<file path="src/rtl/sseg_scan_n.sv">
// N-digit multiplexed seven-segment controller with hex or sequential binary-to-BCD display.
// Optional leading-zero blanking is enabled by defining SSEG_LZB_EN.
module sseg_scan_n #(
  parameter int unsigned NUM_DIGITS  = 4,
  parameter int unsigned DATA_W      = 16,
  parameter int unsigned REFRESH_DIV = 100000
) (
  input  logic                  clk,
  input  logic                  rst_n,
  input  logic [DATA_W-1:0]     data,
  input  logic                  load,
  input  logic                  hex_dec,
  input  logic                  sign,
  input  logic [NUM_DIGITS-1:0] dp_sel,
  output logic [NUM_DIGITS-1:0] an,
  output logic [6:0]            seg,
  output logic                  dp,
  output logic                  busy
);

  localparam int unsigned BCD_W = 4 * NUM_DIGITS;
  localparam int unsigned MAG_W = DATA_W + BCD_W;
  localparam int unsigned DIV_W = $clog2(REFRESH_DIV);
  localparam int unsigned IDX_W = (NUM_DIGITS > 1) ? $clog2(NUM_DIGITS) : 1;
  localparam int unsigned CNT_W = $clog2(DATA_W);

  localparam logic [6:0] SegDash  = 7'b0111111;
  localparam logic [6:0] SegBlank = 7'h7F;
  localparam logic [6:0] SegZero  = 7'h40;

  typedef enum logic {StIdle, StConv} state_e;

  function automatic logic [6:0] font(input logic [3:0] n);
    logic [6:0] s;
    unique case (n)
      4'h0: s = 7'h40;
      4'h1: s = 7'h79;
      4'h2: s = 7'h24;
      4'h3: s = 7'h30;
      4'h4: s = 7'h19;
      4'h5: s = 7'h12;
      4'h6: s = 7'h02;
      4'h7: s = 7'h78;
      4'h8: s = 7'h00;
      4'h9: s = 7'h10;
      4'hA: s = 7'h08;
      4'hB: s = 7'h03;
      4'hC: s = 7'h46;
      4'hD: s = 7'h21;
      4'hE: s = 7'h06;
      4'hF: s = 7'h0E;
      default: s = SegBlank;
    endcase
    return s;
  endfunction

  state_e                         state_q, state_d;
  logic [DIV_W-1:0]               div_q, div_d;
  logic [IDX_W-1:0]               idx_q, idx_d;
  logic [CNT_W-1:0]               cnt_q, cnt_d;
  logic [BCD_W-1:0]               bcd_q, bcd_d;
  logic [DATA_W-1:0]              sh_q, sh_d;
  logic                           ovf_q, ovf_d;
  logic                           neg_q, neg_d;
  logic                           sgn_q, sgn_d;
  logic [NUM_DIGITS-1:0][6:0]     disp_seg_q, disp_seg_d;
  logic [NUM_DIGITS-1:0]          disp_blank_q, disp_blank_d;
  logic [NUM_DIGITS-1:0]          an_q;
  logic [6:0]                     seg_q;
  logic                           dp_q;

  logic                           neg_in;
  logic [DATA_W-1:0]              mag;
  logic [MAG_W-1:0]               mag_ext;
  int                             avail_in;
  logic                           hex_ovf;
  logic [BCD_W-1:0]               bcd_adj;
  logic [BCD_W-1:0]               bcd_step;
  logic                           carry;
  logic                           swap;
  logic [BCD_W-1:0]               src_nib;
  logic                           src_ovf;
  logic                           src_neg;
  logic                           src_sgn;
  logic [NUM_DIGITS-1:0][6:0]     new_seg;
  logic [NUM_DIGITS-1:0]          new_blank;

  // Refresh divider and digit index.
  always_comb begin
    div_d = div_q + 1'b1;
    idx_d = idx_q;
    if (div_q == DIV_W'(REFRESH_DIV - 1)) begin
      div_d = '0;
      idx_d = (idx_q == IDX_W'(NUM_DIGITS - 1)) ? '0 : idx_q + 1'b1;
    end
  end

  always_comb begin
    neg_in   = sign & data[DATA_W-1];
    mag      = neg_in ? (~data + 1'b1) : data;
    mag_ext  = MAG_W'(mag);
    avail_in = sign ? int'(NUM_DIGITS) - 1 : int'(NUM_DIGITS);
    hex_ovf  = |(mag_ext >> (4 * avail_in));
  end

  // One double-dabble step: add-3 correction, then shift the next magnitude bit in.
  always_comb begin
    for (int i = 0; i < int'(NUM_DIGITS); i++) begin
      bcd_adj[4*i +: 4] = (bcd_q[4*i +: 4] >= 4'd5) ? 4'(bcd_q[4*i +: 4] + 4'd3)
                                                    : bcd_q[4*i +: 4];
    end
    carry    = bcd_adj[BCD_W-1];
    bcd_step = {bcd_adj[BCD_W-2:0], sh_q[DATA_W-1]};
  end

  always_comb begin
    state_d = state_q;
    cnt_d   = cnt_q;
    bcd_d   = bcd_q;
    sh_d    = sh_q;
    ovf_d   = ovf_q;
    neg_d   = neg_q;
    sgn_d   = sgn_q;
    swap    = 1'b0;
    src_nib = mag_ext[BCD_W-1:0];
    src_ovf = hex_ovf;
    src_neg = neg_in;
    src_sgn = sign;
    case (state_q)
      StIdle: begin
        if (load) begin
          if (hex_dec) begin
            swap = 1'b1;
          end else begin
            state_d = StConv;
            cnt_d   = '0;
            bcd_d   = '0;
            sh_d    = mag;
            ovf_d   = 1'b0;
            neg_d   = neg_in;
            sgn_d   = sign;
          end
        end
      end
      StConv: begin
        bcd_d   = bcd_step;
        sh_d    = sh_q << 1;
        ovf_d   = ovf_q | carry;
        cnt_d   = cnt_q + 1'b1;
        src_nib = bcd_step;
        src_ovf = ovf_q | carry | (sgn_q & (|bcd_step[BCD_W-1 -: 4]));
        src_neg = neg_q;
        src_sgn = sgn_q;
        if (cnt_q == CNT_W'(DATA_W - 1)) begin
          state_d = StIdle;
          swap    = 1'b1;
        end
      end
      default: state_d = StIdle;
    endcase
  end

  // Per-digit content built from the source nibbles at swap time.
  always_comb begin
    int avail;
`ifdef SSEG_LZB_EN
    int msd;
`endif
    avail = src_sgn ? int'(NUM_DIGITS) - 1 : int'(NUM_DIGITS);
`ifdef SSEG_LZB_EN
    msd = 0;
    for (int i = 0; i < int'(NUM_DIGITS); i++) begin
      if (i < avail && src_nib[4*i +: 4] != 4'h0) msd = i;
    end
`endif
    for (int i = 0; i < int'(NUM_DIGITS); i++) begin
      new_seg[i]   = font(src_nib[4*i +: 4]);
      new_blank[i] = 1'b0;
      if (src_ovf) begin
        new_seg[i] = SegDash;
`ifdef SSEG_LZB_EN
      end else if (i > msd) begin
        if (src_neg && i == msd + 1) begin
          new_seg[i] = SegDash;
        end else begin
          new_seg[i]   = SegBlank;
          new_blank[i] = 1'b1;
        end
`else
      end else if (i >= avail) begin
        if (src_neg) begin
          new_seg[i] = SegDash;
        end else begin
          new_seg[i]   = SegBlank;
          new_blank[i] = 1'b1;
        end
`endif
      end
    end
    disp_seg_d   = swap ? new_seg : disp_seg_q;
    disp_blank_d = swap ? new_blank : disp_blank_q;
  end

  always_ff @(posedge clk or negedge rst_n) begin
    if (!rst_n) begin
      state_q      <= StIdle;
      div_q        <= '0;
      idx_q        <= '0;
      cnt_q        <= '0;
      bcd_q        <= '0;
      sh_q         <= '0;
      ovf_q        <= 1'b0;
      neg_q        <= 1'b0;
      sgn_q        <= 1'b0;
      disp_seg_q   <= {NUM_DIGITS{SegZero}};
      disp_blank_q <= '0;
      an_q         <= '1;
      seg_q        <= SegBlank;
      dp_q         <= 1'b1;
    end else begin
      state_q      <= state_d;
      div_q        <= div_d;
      idx_q        <= idx_d;
      cnt_q        <= cnt_d;
      bcd_q        <= bcd_d;
      sh_q         <= sh_d;
      ovf_q        <= ovf_d;
      neg_q        <= neg_d;
      sgn_q        <= sgn_d;
      disp_seg_q   <= disp_seg_d;
      disp_blank_q <= disp_blank_d;
      // Outputs use next-state index and content so a swap lands on a whole digit.
      an_q         <= ~(NUM_DIGITS'(1) << idx_d);
      seg_q        <= disp_seg_d[idx_d];
      dp_q         <= disp_blank_d[idx_d] | ~dp_sel[idx_d];
    end
  end

  assign an   = an_q;
  assign seg  = seg_q;
  assign dp   = dp_q;
  assign busy = (state_q == StConv);

endmodule

</file>
<file path="config.mk">
export PLATFORM = asap7
export DESIGN_NAME = sseg_scan_n
export DESIGN_NICKNAME = d
export VERILOG_FILES = /design/src/rtl/sseg_scan_n.sv
export SDC_FILE = /design/constraint.sdc
export NUM_CORES = 1
export LEC_CHECK = 0
export BUFFER_PORTS_ARGS = -buffer_cell BUFx4_ASAP7_75t_R
export CAP_MARGIN = 20
export CORE_UTILIZATION = 62
export CORNER = TC
export CTS_CLUSTER_DIAMETER = 15
export DETAILED_ROUTE_END_ITERATION = 10
export HOLD_SLACK_MARGIN = 15.0
export PLACE_DENSITY_LB_ADDON = 0.08
export RECOVER_POWER = 100
export SLEW_MARGIN = 20
export SYNTH_ARGS = -nofsm -noshare
export SYNTH_HDL_FRONTEND = slang
export SYNTH_SLANG_ARGS = --single-unit
export TNS_END_PERCENT = 20
</file>
<file path="constraint.sdc">
# times in ps, capacitances in fF
create_clock -name clk -period 450 [get_ports clk]
set_input_delay 90 -clock clk [delete_from_list [all_inputs] [get_ports clk]]
set_output_delay 90 -clock clk [all_outputs]
set_load 2 [all_outputs]
</file>
==> impl_metrics.env, run 1 <==
export IMPL_status="finished, violations left"
export IMPL_violations="max-slew violations"
export IMPL_timing_setup_tns_ps=0
export IMPL_fin_util=0.713
export IMPL_syn_area_um2=99.2
export IMPL_hold_worst_slack_ps=56.2
export IMPL_drive_gt1_frac=0.307
export IMPL_tritoncts="done"
export IMPL_slowest_stage="OR5x1"
export IMPL_fin_cells=937
export IMPL_maxCapViolCount=0
export IMPL_postCtsSetupBuffers=0
export IMPL_route_m4_wl_um=189
export IMPL_cpMostUsedCell="OR5x1"
export IMPL_yosysTopAreaCell="DFFASRHQNx1"
export IMPL_worstSetupPathType="reg -> reg"
export IMPL_nets=865
export IMPL_drtIter0Drc=257
export IMPL_fin_ws_ps=18.5
export IMPL_routed_wl_um=1960
export IMPL_hpwl_um=1480
export IMPL_fmaxAchievable_mhz=2320
export IMPL_post_route_drc_count=0
export IMPL_leakage_nw=79.7
export IMPL_critPathRequiredTime_ps=513
export IMPL_syn_mean_instance_area_um2=0.142
export IMPL_ys_ff_latch=103
export IMPL_synth_cell_types=45
export IMPL_ys_seq_area_frac=0.394
export IMPL_clkSinkCount=103
export IMPL_ys_async_sr_fraction=1.00
export IMPL_stdcell_area_um2=111
export IMPL_cts_made_buffers=9
export IMPL_finalPower_mw=1.59
export IMPL_crit_path_cell_trace="OR5x1 > OR5x1 > XNOR2x1 > INVx2 > AOI21x1 > AND2x2 > AO221x1 > OR4x1"
export IMPL_die_area_um2=215
export IMPL_startpoint_type="flop"
export IMPL_clkSlewWorstSetupHoldPaths_ps=32
export IMPL_post_route_period_util=0.959
export IMPL_die_w_um=14.6
export IMPL_place_congestion=0.580
export IMPL_wl_m2_um=715
export IMPL_hold_viol_final=0
export IMPL_design_core_area_um2=156
export IMPL_num_vias=7185
export IMPL_max_stage_delay_ps=79
export IMPL_grt_max_degree=80
export IMPL_detail_route_vias_per_cell=7.67
export IMPL_irDropWorstVdd_mv=5.06
export IMPL_htree_levels=3
export IMPL_die_height_um=14.6
export IMPL_placed_cell_area_um2=110
export IMPL_hp_start="sign"
export IMPL_route_m3_wl_um=1030
export IMPL_slew_violations=80
export IMPL_pre_cts_ws_ps=-0.532
export IMPL_syn_inst=699
export IMPL_synth_top_area_frac=0.394
export IMPL_end_kind="flop"
export IMPL_synthTopCellsByArea="DFFASRHQNx1 (39%), AO21x1 (5.6%), NAND2x1 (4.5%)"
export IMPL_wl_per_cell_um=2.09
export IMPL_hp_class="in -> reg"
export IMPL_grt_setup_unrepaired="no"
export IMPL_ys_warn_count=1
export IMPL_overflow=0
export IMPL_timing_rr_start="div_q[1]"
export IMPL_power_per_cell_area_nw_per_um2=14300
export IMPL_grt_pass1_wl_um=3200
export IMPL_cp_max_fo=9
export IMPL_tightest_slew_ps=411
export IMPL_drtPass1Iterations=4
export IMPL_clock_latency_ps=69
export IMPL_area_growth_pct=12.3
export IMPL_first_global_vias=6482
export IMPL_yosys_most_used_dff="DFFASRHQNx1"
export IMPL_slew_headroom=-0.283
export IMPL_grt_usage=0.114
export IMPL_regToRegEndpoint="seg[6]"
export IMPL_diodes=0
export IMPL_cts_root_buf="BUFx4"
export IMPL_place_inst=921
export IMPL_top_layer_used="M5"
export IMPL_io_buffers=37
export IMPL_ant_nets=0
export IMPL_r2r_slack_ps=18
export IMPL_worstPathArrival_ps=494
export IMPL_clk_path_buf_depth=2
export IMPL_worst_clock_skew_ps=5.44
export IMPL_r2r_worst_path_cells=8
export IMPL_cts_resized=0
export IMPL_rows=46
export IMPL_hold_buffers=0
export IMPL_setup_violations=0
export IMPL_ios=38
export IMPL_start_util=0.635
export IMPL_whs_endpoint="sgn_q"
export IMPL_min_path_cells=2
export IMPL_fin_crit_ps=432
-- worst max path at each step --
stage               startpoint  slack [ps]  endpoint  depth (start not counted)
floorplan              data[0]          30    seg[3]                         11
global placement       data[2]           7    seg[1]                         10
detailed placement     data[2]        -0.5    seg[0]                         10
CTS                   div_q[1]          24    seg[6]                          8
global route          div_q[2]           9    seg[6]                          8
finish                div_q[1]          18    seg[6]                          8
-- logic make-up after synthesis --
| group | synth area share |
|---|---|
| DFF | 0.394 |
| buffers and inverters | 0.0607 |
| and+or+nand+nor | 0.203 |
| other | 0.000441 |
| xor gates and xnor gates | 0.0454 |
| AOI/OAI and AO/OA | 0.292 |
| adders and majority gates | 0.00529 |
-- metal layers --
metal / vias to the layer above / track usage
M7: - / 0
M6: 0 / 0
M5: 0 / 0.0175
M4: 21 / 0.0302
M3: 441 / 0.240
M2: 4040 / 0.269
M1: 2683 / -
-- critical path: cells and delay by family, from the launching register on --
family / cells / cell delay [ps]
AO/OA/AOI/OAI: 2 / 59
flip-flops: 1 / 78
buffers and inverters: 1 / 24
XOR/XNOR: 1 / 41
AND/OR/NAND/NOR: 4 / 219
-- synth_stat cells, types with 4 or more instances --
| library cell | count |
|---|---|
| DFFASRHQNx1 | 103 |
| INVx1 | 65 |
| AO21x1 | 63 |
| NAND2x1 | 51 |
| AND2x2 | 46 |
| OA21x2 | 37 |
| BUFx2 | 30 |
| OA211x2 | 28 |
| OAI21x1 | 27 |
| OR3x1 | 26 |
| AND3x1 | 23 |
| AOI21x1 | 18 |
| NOR2x1 | 18 |
| AND4x1 | 15 |
| AO221x1 | 15 |
| OR4x1 | 14 |
| XNOR2x2 | 14 |
| XOR2x2 | 13 |
| AO32x1 | 12 |
| OR2x2 | 12 |
| AOI211x1 | 10 |
| OA31x2 | 9 |
| BUFx6f | 5 |
| OAI22x1 | 5 |
| OR5x1 | 5 |
| AO211x2 | 4 |
| MAJx2 | 4 |
-- flip-flops by register name, summed over array words and instances (netlist names) --
register / count
disp_seg_q: 28
div_q: 17
bcd_q: 16
sh_q: 16
seg: 7
an: 4
cnt_q: 4
disp_blank_q: 4
idx_q: 2
busy: 1
dp: 1
neg_q: 1
ovf_q: 1
sgn_q: 1
-- layout by cell type (no fill, tap or decap), drive strengths merged, types with 9 or more instances in the layout --
master / instances
DFFASRHQN: 103
TIEHI: 103
BUF: 76
INV: 69
AO21: 64
NAND2: 51
AND2: 47
OA21: 37
OA211: 28
OAI21: 27
OR3: 27
AND3: 23
NOR2: 18
AOI21: 18
AND4: 15
AO221: 15
XNOR2: 15
OR4: 14
XOR2: 13
OR2: 12
AO32: 12
AOI211: 10
OA31: 9
-- area by class of cell --
| type | count | area (um^2) |
|---|---|---|
| multi-input combinational | 492 | 54.1 |
| tap | 92 | 2.68 |
| inverter | 66 | 2.90 |
| clock buffer | 11 | 1.20 |
| sequential | 103 | 39.0 |
| fill | 855 | 44.9 |
| timing repair buffer | 65 | 6.11 |
| tie | 103 | 4.51 |
| clock inverter | 5 | 0.875 |
-- report_power, final --
part           total (mW)  leakage, nW  switching [mW]  internal, mW
Combinational        1.00         59.7           0.535         0.465
Sequential          0.438         18.0          0.0734         0.364
Clock               0.151         1.99          0.0970        0.0541
Total                1.59         79.7           0.706         0.883
(Power assumes the default switching activity.)
==> run 2, diff against run 1 <==
==> constraint.sdc (replaced) <==
# times in ps, capacitances in fF
create_clock -name clk -period 450 [get_ports clk]
set_input_delay 22.5 -clock clk [delete_from_list [all_inputs] [get_ports clk]]
set_output_delay 22.5 -clock clk [all_outputs]
set_load 2 [all_outputs]
==> run 2 against run 1 <==
Compared with the run above: critical endpoint is now dp; worst setup slack improved by 14 ps; critical path depth increased by 1; design area barely moved; clock power up 7%; largest cell class unchanged; largest power group unchanged; the run now ends clean; utilization is essentially flat; sequential share of layout area about the same; register-to-register slack gained 14 ps.
==> impl_metrics.env, run 2 (synthesis gave the netlist of run 1 again) <==
export IMPL_start_util=0.635
export IMPL_postCtsSetupBuffers=0
export IMPL_cts_made_buffers=9
export IMPL_tightest_slew_ps=236
export IMPL_design_core_area_um2=156
export IMPL_ios=38
export IMPL_die_w_um=14.6
export IMPL_post_route_period_util=0.928
export IMPL_grt_max_degree=64
export IMPL_stdcell_area_um2=111
export IMPL_drive_gt1_frac=0.309
export IMPL_die_height_um=14.6
export IMPL_routed_wl_um=1970
export IMPL_top_regs="disp_seg_q (28), div_q (17)"
export IMPL_grt_usage=0.114
export IMPL_fin_crit_ps=418
export IMPL_overflow=0
export IMPL_io_buffers=37
export IMPL_cts_resized=0
export IMPL_nets=870
export IMPL_hold_viol_final=0
export IMPL_largest_reg_flops=28
export IMPL_grt_setup_unrepaired="no"
export IMPL_cp_max_fo=9
export IMPL_power_per_cell_area_nw_per_um2=14200
export IMPL_diodes=0
export IMPL_clock_latency_ps=69
export IMPL_worstSetupPathType="reg -> reg"
export IMPL_hp_class="in -> reg"
export IMPL_fin_ws_ps=32.4
export IMPL_htree_levels=3
export IMPL_die_area_um2=215
export IMPL_clkSlewWorstSetupHoldPaths_ps=33
export IMPL_irDropWorstVdd_mv=4.28
export IMPL_fin_util=0.713
export IMPL_pre_cts_ws_ps=41.8
export IMPL_end_kind="flop"
export IMPL_fillerInstances=834
export IMPL_area_growth_pct=12.3
export IMPL_drtIter0Drc=313
export IMPL_drtPass1Iterations=4
export IMPL_wl_per_cell_um=2.09
export IMPL_hpwl_um=1420
export IMPL_ant_nets=0
export IMPL_slew_headroom=0.263
export IMPL_clkSinkCount=103
export IMPL_maxCapViolCount=0
export IMPL_timing_setup_tns_ps=0
export IMPL_worstPathArrival_ps=484
export IMPL_mostFrequentLayoutCells="DFFASRHQNx1 (103), TIEHIx1 (103), INVx1 (65)"
export IMPL_first_global_vias=6481
export IMPL_post_route_drc_count=0
export IMPL_clk_path_buf_depth=2
export IMPL_slew_violations=0
export IMPL_startpoint_type="flop"
export IMPL_leakage_nw=79.7
export IMPL_rows=46
export IMPL_setup_violations=0
export IMPL_cts_root_buf="BUFx4"
export IMPL_largest_register="disp_seg_q"
export IMPL_critPathRequiredTime_ps=516
export IMPL_placed_cell_area_um2=108
export IMPL_fmaxAchievable_mhz=2390
export IMPL_worst_clock_skew_ps=5.72
export IMPL_num_vias=7301
export IMPL_grt_pass1_wl_um=3190
export IMPL_detail_route_vias_per_cell=7.75
export IMPL_place_congestion=0.580
export IMPL_status="finished, final reports clean"
export IMPL_tritoncts="done"
export IMPL_hold_buffers=21
==> run 2: changes by cell type in the layout (fill, tap and decap cells not counted), moves of 2 or more <==
cell	change
INVx8	+2
BUFx3	-6
INVx3	-2
CKINVDCx5p33	-2
BUFx2	+11
==> run 2: final timing paths <==
path                            startpoint              end  slack, ps  depth (start not counted)
setup / recovery                  div_q[0]               dp         32                          9
hold / removal                     data[5]          sh_q[5]         20                          4
setup reg to reg                  div_q[0]               dp         32                          9
hold reg to reg            disp_blank_q[2]  disp_blank_q[2]         57                          1
max in group asynchronous            rst_n        bcd_q[11]        257                          5
min in group asynchronous            rst_n    disp_seg_q[3]         47                          4
==> run 2: stage by stage <==
stage	hold slack, ps	total power, mW	cells
2_1_floorplan	-4.17	1.31	801
3_3_place_gp	56.5	1.40	905
3_5_place_dp	56.4	1.41	905
4_1_cts	17.2	1.58	942
5_1_grt	18.0	1.63	942
6_report	19.9	1.58	942
==> run 2: critical path, cell delays in order (launching register included) <==
cell	delay, ps
DFFASRHQNx1	82
OR5x1	66
OR5x1	76
XNOR2x1	32
INVx2	22
AOI21x1	37
AO22x1	39
AOI21x1	10
BUFx2	22
OR3x1	28
==> run 2: routing by layer <==
layer / GRT usage / wire, um / vias up / share of wire
M5: 0.0134 / 17 / 0 / 0.0086
M2: 0.270 / 708 / 4083 / 0.36
M7: 0 / 0 / - / 0
M3: 0.243 / 1040 / 498 / 0.53
M6: 0 / 0 / 0 / 0
M1: - / - / 2693 / -
M4: 0.0285 / 205 / 27 / 0.10
==> run 2: cell type report <==
cell class,count,area [um^2],area share
Clock buffer,11,1.30,0.0117
Tie cell,103,4.51,0.0405
Timing Repair Buffer,70,6.31,0.0567
Inverter,66,2.90,0.0261
Multi-Input combinational cell,492,54.0,0.485
Tap cell,92,2.68,0.0241
Clock inverter,5,0.569,0.00511
Sequential cell,103,39.0,0.351
==> run 2: where the power goes <==
part	internal [mW]	leakage [nW]	switching, mW	total, mW
combinational	0.452	59.3	0.527	0.979
sequential	0.364	18.0	0.0739	0.438
clock	0.0609	2.36	0.101	0.162
total	0.876	79.7	0.703	1.58
